### src/rtl/fp_divider_seq.sv
// Iterative FP32 divider (Z = X / Y): restoring division, one quotient bit per clock,
// fixed 29-cycle latency from the start edge to the done pulse for every operand class.
module fp_divider_seq (
    input  logic        CLK,
    input  logic        RST,
    input  logic        start,
    input  logic        Sx,
    input  logic        Sy,
    input  logic [7:0]  Ex,
    input  logic [7:0]  Ey,
    input  logic [22:0] Mx,
    input  logic [22:0] My,
    input  logic [1:0]  R_mode,
    output logic        busy,
    output logic        done,
    output logic        Sz,
    output logic [7:0]  Ez,
    output logic [22:0] Mz,
    output logic        invalid_flag,
    output logic        divzero_flag,
    output logic        overflow_flag,
    output logic        underflow_flag,
    output logic        inexact_flag,
    output logic        zero_flag,
    output logic [2:0]  dbg_state
);
    // start is only honoured in IDLE; busy = any non-IDLE state, done = the single DONE cycle.
    typedef enum logic [2:0] {IDLE, LOAD, DIVIDE, ROUND, DONE} state_t;
    typedef enum logic [1:0] {SP_NONE, SP_NAN, SP_INF, SP_ZERO} special_t;

    state_t             r_state, w_next;
    special_t           r_special;
    logic               r_divz;
    logic               r_sign;
    logic [1:0]         r_rmode;
    logic [7:0]         r_ex, r_ey;
    logic [22:0]        r_mx, r_my;
    logic signed [9:0]  r_eq;
    logic [25:0]        r_rem;
    logic [23:0]        r_div;
    logic [25:0]        r_q;
    logic [4:0]         r_cnt;
    logic               r_sz_o;
    logic [7:0]         r_ez_o;
    logic [22:0]        r_mz_o;
    logic [5:0]         r_flags_o;

    logic               w_x_zero, w_x_inf, w_x_nan, w_y_zero, w_y_inf, w_y_nan;
    logic               w_ge;
    logic [25:0]        w_trial;
    logic               w_norm, w_guard, w_sticky, w_inc, w_to_inf;
    logic [22:0]        w_frac;
    logic [23:0]        w_fsum;
    logic signed [9:0]  w_exp;
    logic               w_res_s;
    logic [7:0]         w_res_e;
    logic [22:0]        w_res_m;
    logic [5:0]         w_res_flags;

    assign w_x_zero = (r_ex == 8'd0);
    assign w_x_inf  = (r_ex == 8'hFF) && (r_mx == 23'd0);
    assign w_x_nan  = (r_ex == 8'hFF) && (r_mx != 23'd0);
    assign w_y_zero = (r_ey == 8'd0);
    assign w_y_inf  = (r_ey == 8'hFF) && (r_my == 23'd0);
    assign w_y_nan  = (r_ey == 8'hFF) && (r_my != 23'd0);

    assign w_ge    = (r_rem >= {2'b00, r_div});
    assign w_trial = r_rem - {2'b00, r_div};

    always_ff @(posedge CLK or negedge RST) begin
        if (!RST) r_state <= IDLE;
        else      r_state <= w_next;
    end

    always_comb begin
        w_next = r_state;
        case (r_state)
            IDLE:    if (start) w_next = LOAD;
            LOAD:    w_next = DIVIDE;
            DIVIDE:  if (r_cnt == 5'd0) w_next = ROUND;
            ROUND:   w_next = DONE;
            DONE:    w_next = IDLE;
            default: w_next = IDLE;
        endcase
    end

    // Rounding and range handling; the hidden bit is always set, so a fraction carry is a mantissa carry.
    always_comb begin
        w_norm   = r_q[25];
        w_frac   = w_norm ? r_q[24:2] : r_q[23:1];
        w_guard  = w_norm ? r_q[1] : r_q[0];
        w_sticky = (w_norm & r_q[0]) | (r_rem != 26'd0);
        case (r_rmode)
            2'b00:   w_inc = w_guard & (w_sticky | w_frac[0]);
            2'b10:   w_inc = (w_guard | w_sticky) & ~r_sign;
            2'b11:   w_inc = (w_guard | w_sticky) & r_sign;
            default: w_inc = 1'b0;
        endcase
        w_fsum   = {1'b0, w_frac} + {23'd0, w_inc};
        w_exp    = r_eq - (w_norm ? 10'sd0 : 10'sd1) + (w_fsum[23] ? 10'sd1 : 10'sd0);
        w_to_inf = (r_rmode == 2'b00) | ((r_rmode == 2'b10) & ~r_sign) | ((r_rmode == 2'b11) & r_sign);

        w_res_s     = r_sign;
        w_res_e     = w_exp[7:0];
        w_res_m     = w_fsum[22:0];
        w_res_flags = {4'b0000, w_guard | w_sticky, 1'b0};
        case (r_special)
            SP_NAN: begin
                w_res_s     = 1'b0;
                w_res_e     = 8'hFF;
                w_res_m     = 23'h400000;
                w_res_flags = 6'b100000;
            end
            SP_INF: begin
                w_res_e     = 8'hFF;
                w_res_m     = 23'd0;
                w_res_flags = {1'b0, r_divz, 4'b0000};
            end
            SP_ZERO: begin
                w_res_e     = 8'd0;
                w_res_m     = 23'd0;
                w_res_flags = 6'b000001;
            end
            default: begin
                if (w_exp >= 10'sd255) begin
                    w_res_e     = w_to_inf ? 8'hFF : 8'hFE;
                    w_res_m     = w_to_inf ? 23'd0 : 23'h7FFFFF;
                    w_res_flags = 6'b001010;
                end else if (w_exp <= 10'sd0) begin
                    w_res_e     = 8'd0;
                    w_res_m     = 23'd0;
                    w_res_flags = 6'b000111;
                end
            end
        endcase
    end

    always_ff @(posedge CLK or negedge RST) begin
        if (!RST) begin
            r_special <= SP_NONE;
            r_divz    <= 1'b0;
            r_sign    <= 1'b0;
            r_rmode   <= 2'b00;
            r_ex      <= 8'd0;
            r_ey      <= 8'd0;
            r_mx      <= 23'd0;
            r_my      <= 23'd0;
            r_eq      <= 10'sd0;
            r_rem     <= 26'd0;
            r_div     <= 24'd0;
            r_q       <= 26'd0;
            r_cnt     <= 5'd0;
            r_sz_o    <= 1'b0;
            r_ez_o    <= 8'd0;
            r_mz_o    <= 23'd0;
            r_flags_o <= 6'd0;
        end else begin
            case (r_state)
                IDLE: if (start) begin
                    r_sign  <= Sx ^ Sy;
                    r_rmode <= R_mode;
                    r_ex    <= Ex;
                    r_ey    <= Ey;
                    r_mx    <= Mx;
                    r_my    <= My;
                end
                LOAD: begin
                    r_divz <= 1'b0;
                    if (w_x_nan | w_y_nan | (w_x_zero & w_y_zero) | (w_x_inf & w_y_inf))
                        r_special <= SP_NAN;
                    else if (w_x_inf)
                        r_special <= SP_INF;
                    else if (w_y_zero) begin
                        r_special <= SP_INF;
                        r_divz    <= 1'b1;
                    end else if (w_x_zero | w_y_inf)
                        r_special <= SP_ZERO;
                    else
                        r_special <= SP_NONE;
                    r_eq  <= $signed({2'b00, r_ex}) - $signed({2'b00, r_ey}) + 10'sd127;
                    r_rem <= {3'b001, r_mx};
                    r_div <= {1'b1, r_my};
                    r_q   <= 26'd0;
                    r_cnt <= 5'd25;
                end
                DIVIDE: begin
                    r_rem <= (w_ge ? w_trial : r_rem) << 1;
                    r_q   <= {r_q[24:0], w_ge};
                    r_cnt <= r_cnt - 5'd1;
                end
                ROUND: begin
                    r_sz_o    <= w_res_s;
                    r_ez_o    <= w_res_e;
                    r_mz_o    <= w_res_m;
                    r_flags_o <= w_res_flags;
                end
                default: ;
            endcase
        end
    end

    assign busy           = (r_state != IDLE);
    assign done           = (r_state == DONE);
    assign Sz             = r_sz_o;
    assign Ez             = r_ez_o;
    assign Mz             = r_mz_o;
    assign invalid_flag   = r_flags_o[5];
    assign divzero_flag   = r_flags_o[4];
    assign overflow_flag  = r_flags_o[3];
    assign underflow_flag = r_flags_o[2];
    assign inexact_flag   = r_flags_o[1];
    assign zero_flag      = r_flags_o[0];
    assign dbg_state      = r_state;

endmodule

### config.mk
export PLATFORM = ihp-sg13g2
export DESIGN_NAME = fp_divider_seq
export DESIGN_NICKNAME = d
export VERILOG_FILES = /design/src/rtl/fp_divider_seq.sv
export SDC_FILE = /design/constraint.sdc
export NUM_CORES = 1
export LEC_CHECK = 0
export BUFFER_PORTS_ARGS = -buffer_cell sg13g2_buf_2
export CORE_ASPECT_RATIO = 1.5
export CORE_UTILIZATION = 40
export CTS_CLUSTER_DIAMETER = 60
export DETAILED_ROUTE_END_ITERATION = 10
export PLACE_DENSITY_LB_ADDON = 0.08
export SLEW_MARGIN = 0
export SYNTH_ARGS = -nofsm -noshare
export SYNTH_HDL_FRONTEND = slang
export SYNTH_SLANG_ARGS = --single-unit
### constraint.sdc
create_clock -name CLK -period 5.8 [get_ports CLK]
set_input_delay 1.16 -clock CLK [delete_from_list [all_inputs] [get_ports CLK]]
set_output_delay 1.16 -clock CLK [all_outputs]
set_load 0.1 [all_outputs]
==> results of run 1 <==
## metal layers
metal	up-vias	GRT usage [%]	part of all wire [%]
Metal1	5395	-	-
Metal4	2	0.504	5.2
Metal5	-	0	0.0061
Metal3	302	12.3	39
Metal2	4892	24.5	56
## per-stage QoR
stage | instances | setup WS [ps] | power [mW]
after CTS | 1573 | 2530 | 7.68
after global placement | 1516 | 2570 | 5.93
after global routing | 1573 | 2090 | 8.08
final | 1573 | 2490 | 7.65
after floorplan | 1427 | 3100 | 5.22
after detailed placement | 1516 | 2550 | 5.93
## registers in the layout, summed over array words and instances (netlist names)
name,cells
r_q,26
r_rem,26
r_div,24
Mz,23
r_mx,23
r_my,23
r_eq,10
Ez,8
r_ex,8
r_ey,8
r_flags_o,6
r_cnt,5
dbg_state,3
r_rmode,2
r_special,2
Sz,1
r_divz,1
r_sign,1
## power breakdown
group          total (mW)  internal [mW]  switching [mW]
logic                2.77           1.01            1.76
registers            3.14           2.70           0.446
clock network        1.73           1.23           0.504
total                7.65           4.94            2.71
## cells in the mapped netlist
cell,number
or2_1,11
or4_1,3
nor2b_1,30
dfrbpq_1,200
nand2_1,137
nor3_1,62
buf_4,13
or3_1,2
buf_2,18
nor2_1,65
nand4_1,26
a21o_1,22
xor2_1,16
nor4_2,7
inv_1,100
buf_8,3
nand3_1,48
and2_1,39
nand2b_1,40
and4_1,7
nand3b_1,4
mux2_2,1
a22oi_1,67
o21ai_1,113
a21oi_2,1
a21oi_1,92
buf_1,100
nor3_2,3
nor4_1,34
and3_1,1
nand2_2,1
nor2b_2,1
xnor2_1,44
mux2_1,91
a221oi_1,25
## area by class of cell
cell class	count	area [sq um]	area share (%)
clock buffer	49	2220	8.93
sequential	200	9800	39.4
multi-input combinational	993	10500	42.0
timing repair buffer	223	1820	7.31
clock inverter	8	43.5	0.175
inverter	100	544	2.19
## critical path, delay by kind of cell (launching register included)
family                 cells  cell delay, ps
buffers and inverters      4             720
flip-flops                 1             220
AND/OR/NAND/NOR            4             680
AO/OA/AOI/OAI              6            1540
## cells by family after synthesis
group,share of synthesized area (%)
muxes,7.62
buffers and inverters,7.72
AOI/OAI and AO/OA,14.8
and+or+nand+nor,21.3
xor gates and xnor gates,3.97
DFF,44.7
## worst max path at each step
| stage | from | slack (ps) | endpoint | cells past startpoint |
|---|---|---|---|---|
| global route | r_q[25] | 2090 | Mz[4] | 16 |
| finish | r_rem[10] | 2490 | r_rem[12] | 14 |
| floorplan | dbg_state[1] | 3100 | done | 2 |
| CTS | r_q[25] | 2530 | Mz[1] | 16 |
| global placement | r_q[25] | 2570 | Mz[2] | 16 |
| detailed placement | r_q[25] | 2550 | Mz[0] | 16 |
==> impl_metrics.yaml, run 1 <==
critical_path:
  worstSetupEndpointType: "flop"
  cp_common_cell: "buf_1"
  crit_type: "flop to flop"
  startpoint_type: "flop"
  cpPeakStageDelay_ps: 460
  ff2ff_setup_slack_ps: 2490
  arrival_ps: 3470
  crit_required_ps: 5950
  reg2reg_to: "r_rem[12]"
  slowest_stage: "a221oi_1"
  r2r.worst_path.cells: 14
  reg2reg_from: "r_rem[10]"
  crit_chain: "inv_1 > nor2_1 > nor3_1 > a221oi_1 > a22oi_1 > nand3_1 > a221oi_1 > a21o_1 > a21o_1 > buf_1 > buf_1 > buf_1 > a21oi_1 > nor4_1"
  cp_max_fo: 8
power_and_ir_drop:
  vdd_drop_max_mv: 4.90
  cellPowerDensity_mw_per_mm2: 307
  leakage_nw: 1970
sta:
  hold_viol_final: 0
  min_period_over_period_pct: 57.1
  period_minus_slack_ps: 3310
  max_freq_mhz: 302
  relSlewSlack_pct: 75.3
  rsz0062_at_grt: "no"
  hold_slack_ps: 284
  setup_viol: 0
  drv_fanout: 1
  skew_ps: 23.8
  worst_pin_slew_ps: 620
  finalMaxSlewViolations: 0
  final.setup.tns_ps: 0
floorplanning:
  die_x_um: 226
  ios: 112
  core_sq_mm: 0.0540
  row_count: 75
  die_h_um: 322
  initial_core_util_pct: 40.6
  dieArea_sq_mm: 0.0728
  tapCellCount: 0
grt:
  grt-ovfl-total: 0
  grt_pass1_wl_mm: 74.5
  grt_max_degree: 17
  globalRouteTotalUtil_pct: 8.98
  first_global_vias: 10500
  antenna_found_initial: 0
min_path:
  min_to: "r_flags_o[5]"
  hold_start: "r_flags_o[5]"
  hold_class: "flop to flop"
  hold_depth: 2
place:
  place_area_sq_mm: 0.0226
  dp_hpwl_mm: 38.7
  gp_congestion: 0.513
  port-buffer-count: 111
cells_and_area:
  final_util_pct: 46.1
  n_antenna_cell: 0
  layout_common_cells: "dfrbpq_1, nand2_1, o21ai_1, buf_1, buf_2"
  layout-drive-gt1-share_pct: 11.1
  nets: 1636
  area_growth_pct: 13.4
  fin_area_sq_mm: 0.0249
  final_common_cell: "dfrbpq_1"
  fillers: 3239
flow_run:
  cap_violations: 0
logic_synthesis:
  syn_nets: 1496
  synth_seq_cells: 200
  yosys_warnings: 1
  syn_area_sq_mm: 0.0219
  synth_top_area_share_pct: 44.7
  postSynthCellCount: 1427
  synth_top_cell_by_area: "dfrbpq_1"
  synth_area_per_cell_sq_um: 15.4
  ys_top_cells_by_area: "dfrbpq_1, mux2_1, o21ai_1"
  ys_seq_area_share_pct: 44.7
  ys_types: 35
detailed_routing:
  wl_mm: 48.8
  drc_errors: 0
  ant_nets: 0
  drtIter0Drc: 656
  dr_wl_metal4_mm: 2.53
  wl_metal2_mm: 27.3
  wl_metal3_mm: 18.9
  wl_per_cell_um: 31.0
  routed_via_density: 6.73
  via_count: 10600
  first_pass_iters: 5
cts:
  clk_pin_slew_ps: 30
  cts_setup_buffers: 0
  clockBufferDepth: 3
  cts_hold_buf: 0
  root_buffer: "buf_16"
  insertion_delay_ps: 310
  cts_resized: 0
  cts_num_sinks: 200
  cts_htree_levels: 5
  cts-buffers-inserted: 49
  cts_tree: "done"
status:
  failed_checks: "max-fanout violations"
  outcome: "finished with violations"
Power figures use the tool's default switching activity.
==> inputs of run 2 (changes only) <==
- clock period: 5.8 -> 3.35 ns (I/O delays scaled with it)
==> run 2 against run 1 <==
The run still ends with max-fanout violations unresolved. Register-to-register slack worse by 2100 ps. Global-route usage is 0.11 points higher. Worst hold slack worse by 4.7 ps. Sequential power grew 74%. Flip-flop and latch count is the same. Critical endpoint is now r_rem[14].
==> impl_metrics.yaml, run 2 (synthesis gave the netlist of run 1 again) <==
detailed_routing:
  routed_via_density: 6.74
  first_pass_iters: 5
  via_count: 10700
  wl_mm: 49.8
  ant_nets: 0
  wl_per_cell_um: 31.4
  drc_errors: 0
  drtIter0Drc: 614
cells_and_area:
  final_common_cell: "dfrbpq_1"
  nets: 1649
  fin_cells: 1586
  fillers: 3263
  n_antenna_cell: 0
  reg_top3: "r_q: 26 flops, r_rem: 26 flops, r_div: 24 flops"
  area_growth_pct: 13.9
  multi_input_area_sq_mm: 0.0105
  seq_area_sq_mm: 0.00980
  layout_common_cells: "dfrbpq_1, nand2_1, buf_1, buf_2, o21ai_1"
  layout-drive-gt1-share_pct: 11.3
grt:
  globalRouteTotalUtil_pct: 9.10
  grt_max_degree: 17
  first_global_vias: 10400
  grt_pass1_wl_mm: 75.4
  grt-ovfl-total: 0
  antenna_found_initial: 0
cts:
  clockBufferDepth: 3
  cts-buffers-inserted: 49
  cts_num_sinks: 200
  clk_pin_slew_ps: 20
  cts_htree_levels: 5
  insertion_delay_ps: 300
  root_buffer: "buf_16"
  cts_tree: "done"
  cts_hold_buf: 0
  cts_resized: 0
  cts_setup_buffers: 0
place:
  dp_hpwl_mm: 40.1
  placed_cells_incl_taps: 1529
  gp_congestion: 0.498
  port-buffer-count: 111
critical_path:
  reg2reg_to: "r_rem[14]"
  crit_required_ps: 3470
  ff2ff_setup_slack_ps: 400
  r2r.worst_path.cells: 11
  cpPeakStageDelay_ps: 400
  crit_chain: "nor2b_1 > o21ai_1 > a221oi_1 > nand4_1 > nand3_1 > a221oi_1 > a21o_1 > a21oi_1 > buf_2 > nor3_1 > nor4_1"
  cp_max_fo: 8
  reg2reg_from: "r_rem[8]"
  cp_common_cell: "a221oi_1"
  slowest_stage: "nand4_1"
  critPathBufInv: 1
  startpoint_type: "flop"
  crit_type: "flop to flop"
  arrival_ps: 3070
  critical-path-top-delay-family: "compound AO/OA/AOI/OAI gates"
  worstSetupEndpointType: "flop"
sta:
  drv_fanout: 1
  final.setup.tns_ps: 0
  min_period_over_period_pct: 88.1
  period_minus_slack_ps: 2950
  max_freq_mhz: 339
  rsz0062_at_grt: "no"
  worst_pin_slew_ps: 495
  relSlewSlack_pct: 80.2
  setup_viol: 0
  skew_ps: 11.8
  hold_viol_final: 0
  finalMaxSlewViolations: 0
power_and_ir_drop:
  cellPowerDensity_mw_per_mm2: 532
  vdd_drop_max_mv: 9.42
  leakage_nw: 1960
floorplanning:
  core_sq_mm: 0.0540
  initial_core_util_pct: 40.6
  die_h_um: 322
  ios: 112
  tapCellCount: 0
  dieArea_sq_mm: 0.0728
  die_x_um: 226
  row_count: 75
status:
  failed_checks: "max-fanout violations"
  outcome: "finished with violations"
min_path:
  hold_class: "flop to flop"
  hold_depth: 2
  hold_start: "r_flags_o[5]"
  min_to: "r_flags_o[5]"
flow_run:
  cap_violations: 0
-- run 2: changes by cell type in the layout (fill, tap and decap cells not counted), sizes merged --
cell	previous run	this run
buf	272	285
-- run 2: how the worst max path moves through the flow --
stage / startpoint / endpoint / slack [ps] / depth (start not counted)
2_1_floorplan: dbg_state[1] / done / 1140 / 2
6_report: r_rem[8] / r_rem[14] / 400 / 11
3_3_place_gp: r_rem[2] / r_rem[14] / 470 / 12
3_5_place_dp: r_rem[2] / r_rem[14] / 460 / 12
4_1_cts: r_rem[2] / r_rem[14] / 440 / 12
5_1_grt: r_div[11] / r_rem[15] / 170 / 12
-- run 2: cell type report --
| cell class | count | share of cell area, % |
|---|---|---|
| Multi-Input combinational cell | 993 | 41.8 |
| Sequential cell | 200 | 39.2 |
| Clock buffer | 49 | 8.90 |
| Timing Repair Buffer | 236 | 7.70 |
| Inverter | 100 | 2.18 |
| Clock inverter | 8 | 0.174 |
-- run 2: tightest hold or removal path: cells and delay by family (launching register included) --
kind            cells  cell delay [ps]
simple gates        1               30
flops               1              170
compound gates      1               40
-- run 2: power breakdown --
part           total (mW)  internal, mW  switching [mW]
clock network        2.98          2.13           0.857
logic                4.84          1.76            3.08
registers            5.47          4.67           0.795
total                13.3          8.55            4.74
-- run 2: routing by layer --
layer	vias to the layer above	global-route usage (%)	routed length, um
Metal1	5428	-	-
Metal2	4889	25.9	28700
Metal5	-	0	49
Metal4	2	0.126	2540
Metal3	370	11.9	18400
-- run 2: per-stage QoR --
stage	power, mW	setup slack, ps	instance area [sq um]	util (%)	hold slack [ps]
3_3_place_gp	10.3	468	22700	42.1	277
4_1_cts	13.4	438	25000	46.3	284
2_1_floorplan	9.04	1140	21900	-	270
3_5_place_dp	10.3	457	22700	42.1	278
6_report	13.3	397	25000	46.3	279
5_1_grt	14.0	166	25000	46.3	309
==> inputs of run 3 (changes only) <==
- clock period: 3.35 -> 3.2 ns (I/O delays scaled with it)
==> run 3 against run 2 <==
The flow still finishes with violations (max-fanout violations). Sequential share of layout area shrank 0.12 points. Clock skew is essentially flat. First-iteration DRC count grew 22%. Largest cell class unchanged. Largest power group unchanged. Combinational power grew 6.4%. Register-to-register slack lost 20 ps. Via count grew 0.56%. Flip-flop and latch count is the same. Routed wire length grew 1.3%. Clock-buffer cell count is the same. Global-route usage grew 0.14 points. Die area is the same.
==> impl_metrics.yaml, run 3 (synthesis gave the netlist of run 1 again) <==
status:
  outcome: "finished with violations"
  failed_checks: "max-fanout violations"
cts:
  cts_num_sinks: 200
  cts_tree: "done"
  clk_pin_slew_ps: 20
  clockBufferDepth: 3
  cts_resized: 0
  cts_hold_buf: 0
  cts_htree_levels: 5
  cts-buffers-inserted: 49
  insertion_delay_ps: 300
  root_buffer: "buf_16"
  cts_setup_buffers: 0
detailed_routing:
  wl_per_cell_um: 31.6
  first_pass_iters: 5
  routed_via_density: 6.73
  wl_mm: 50.4
  drc_errors: 0
  drtIter0Drc: 749
  ant_nets: 0
  via_count: 10700
sta:
  skew_ps: 11.9
  worst_pin_slew_ps: 632
  setup_viol: 0
  max_freq_mhz: 355
  setup_ws_ps: 379
  final.setup.tns_ps: 0
  drv_fanout: 1
  finalMaxSlewViolations: 0
  relSlewSlack_pct: 74.8
  rsz0062_at_grt: "no"
  period_minus_slack_ps: 2820
  hold_viol_final: 0
  min_period_over_period_pct: 88.1
grt:
  first_global_vias: 10400
  globalRouteTotalUtil_pct: 9.23
  grt_pass1_wl_mm: 76.1
  grt_max_degree: 17
  antenna_found_initial: 0
  grt-ovfl-total: 0
cells_and_area:
  fillers: 3284
  layout-drive-gt1-share_pct: 11.1
  layout_common_cells: "dfrbpq_1, nand2_1, buf_1, buf_2, o21ai_1"
  seq_area_sq_mm: 0.00980
  n_antenna_cell: 0
  nets: 1660
  reg_top3: "r_q: 26 flops, r_rem: 26 flops, r_div: 24 flops"
  final_util_pct: 46.4
  fin_cells: 1597
  final_common_cell: "dfrbpq_1"
  area_growth_pct: 14.2
  multi_input_area_sq_mm: 0.0105
critical_path:
  crit_type: "flop to flop"
  reg2reg_from: "r_rem[10]"
  startpoint_type: "flop"
  arrival_ps: 2970
  crit_required_ps: 3350
  r2r.worst_path.cells: 12
  worstSetupEndpointType: "flop"
  setup.worst_path.start: "r_rem[10]"
  cp_max_fo: 8
power_and_ir_drop:
  p_sw_mw: 5.00
  power_frac_seq_pct: 40.8
  p_clk_share_pct: 22.3
  swShare_pct: 35.8
  cellPowerDensity_mw_per_mm2: 558
  leakage_nw: 1940
  intPower_mw: 8.99
  power_frac_comb_pct: 36.8
  vdd_drop_max_mv: 12.1
place:
  port-buffer-count: 111
  dp_hpwl_mm: 40.8
  placed_cells_incl_taps: 1537
  gp_congestion: 0.501
  pre_cts_ws_ps: 343
flow_run:
  cap_violations: 0
floorplanning:
  die_h_um: 322
  dieArea_sq_mm: 0.0728
  tapCellCount: 0
  core_sq_mm: 0.0540
  initial_core_util_pct: 40.6
  row_count: 75
  ios: 112
  die_x_um: 226
min_path:
  hold_start: "r_flags_o[5]"
  hold_class: "flop to flop"
  hold_depth: 2
[run 3: path summary, 6_finish.rpt]
path / slack, ps / end
max: 380 / r_rem[1]
min: 280 / r_flags_o[5]
max reg2reg: 380 / r_rem[1]
min reg2reg: 280 / r_flags_o[5]
max in group asynchronous: 1780 / r_q[7]
min in group asynchronous: 610 / r_mx[1]
[run 3: power by group through the flow]
stage / registers [mW] / clock network [mW] / logic, mW
floorplan: 5.88 / 0 / 3.58
global placement: 5.75 / 0 / 5.11
detailed placement: 5.76 / 0 / 5.11
CTS: 5.74 / 3.16 / 5.13
global route: 5.86 / 3.28 / 5.65
finish: 5.71 / 3.12 / 5.15
[run 3: metal layers]
layer   GRT usage (%)  vias up  routed length [um]  share of wire (%)
Metal2           26.0     4932               29400                 58
Metal3           11.9      353               18400                 36
Metal4          0.654        2                2690                5.3
Metal1              -     5462                   -                  -
Metal5              0        -                   3             0.0059
[run 3: area by class of cell]
cell class | count | area share [%]
clock buffers | 49 | 8.87
repair buffers | 247 | 7.98
multi-input cells | 993 | 41.7
clock inverters | 8 | 0.174
inverters | 100 | 2.17
flip-flops and latches | 200 | 39.1
[run 3: per-stage QoR]
step                      power [mW]  hold WS (ps)  area, sq um
after global routing            14.8           288        25100
after global placement          10.9           276        22800
after detailed placement        10.9           276        22800
final                           14.0           280        25100
after CTS                       14.0           283        25000
after floorplan                 9.46           270        21900
[run 3: critical path, stage by stage, from the launching register on]
cell and delay [ps]:
dfrbpq_1 220, inv_1 130, nor2_1 80, nor3_1 220
a221oi_1 240, a22oi_1 270, nand3_1 250, a221oi_1 310
a21o_1 210, a21oi_1 260, buf_1 230, o21ai_1 130
nand4_1 110
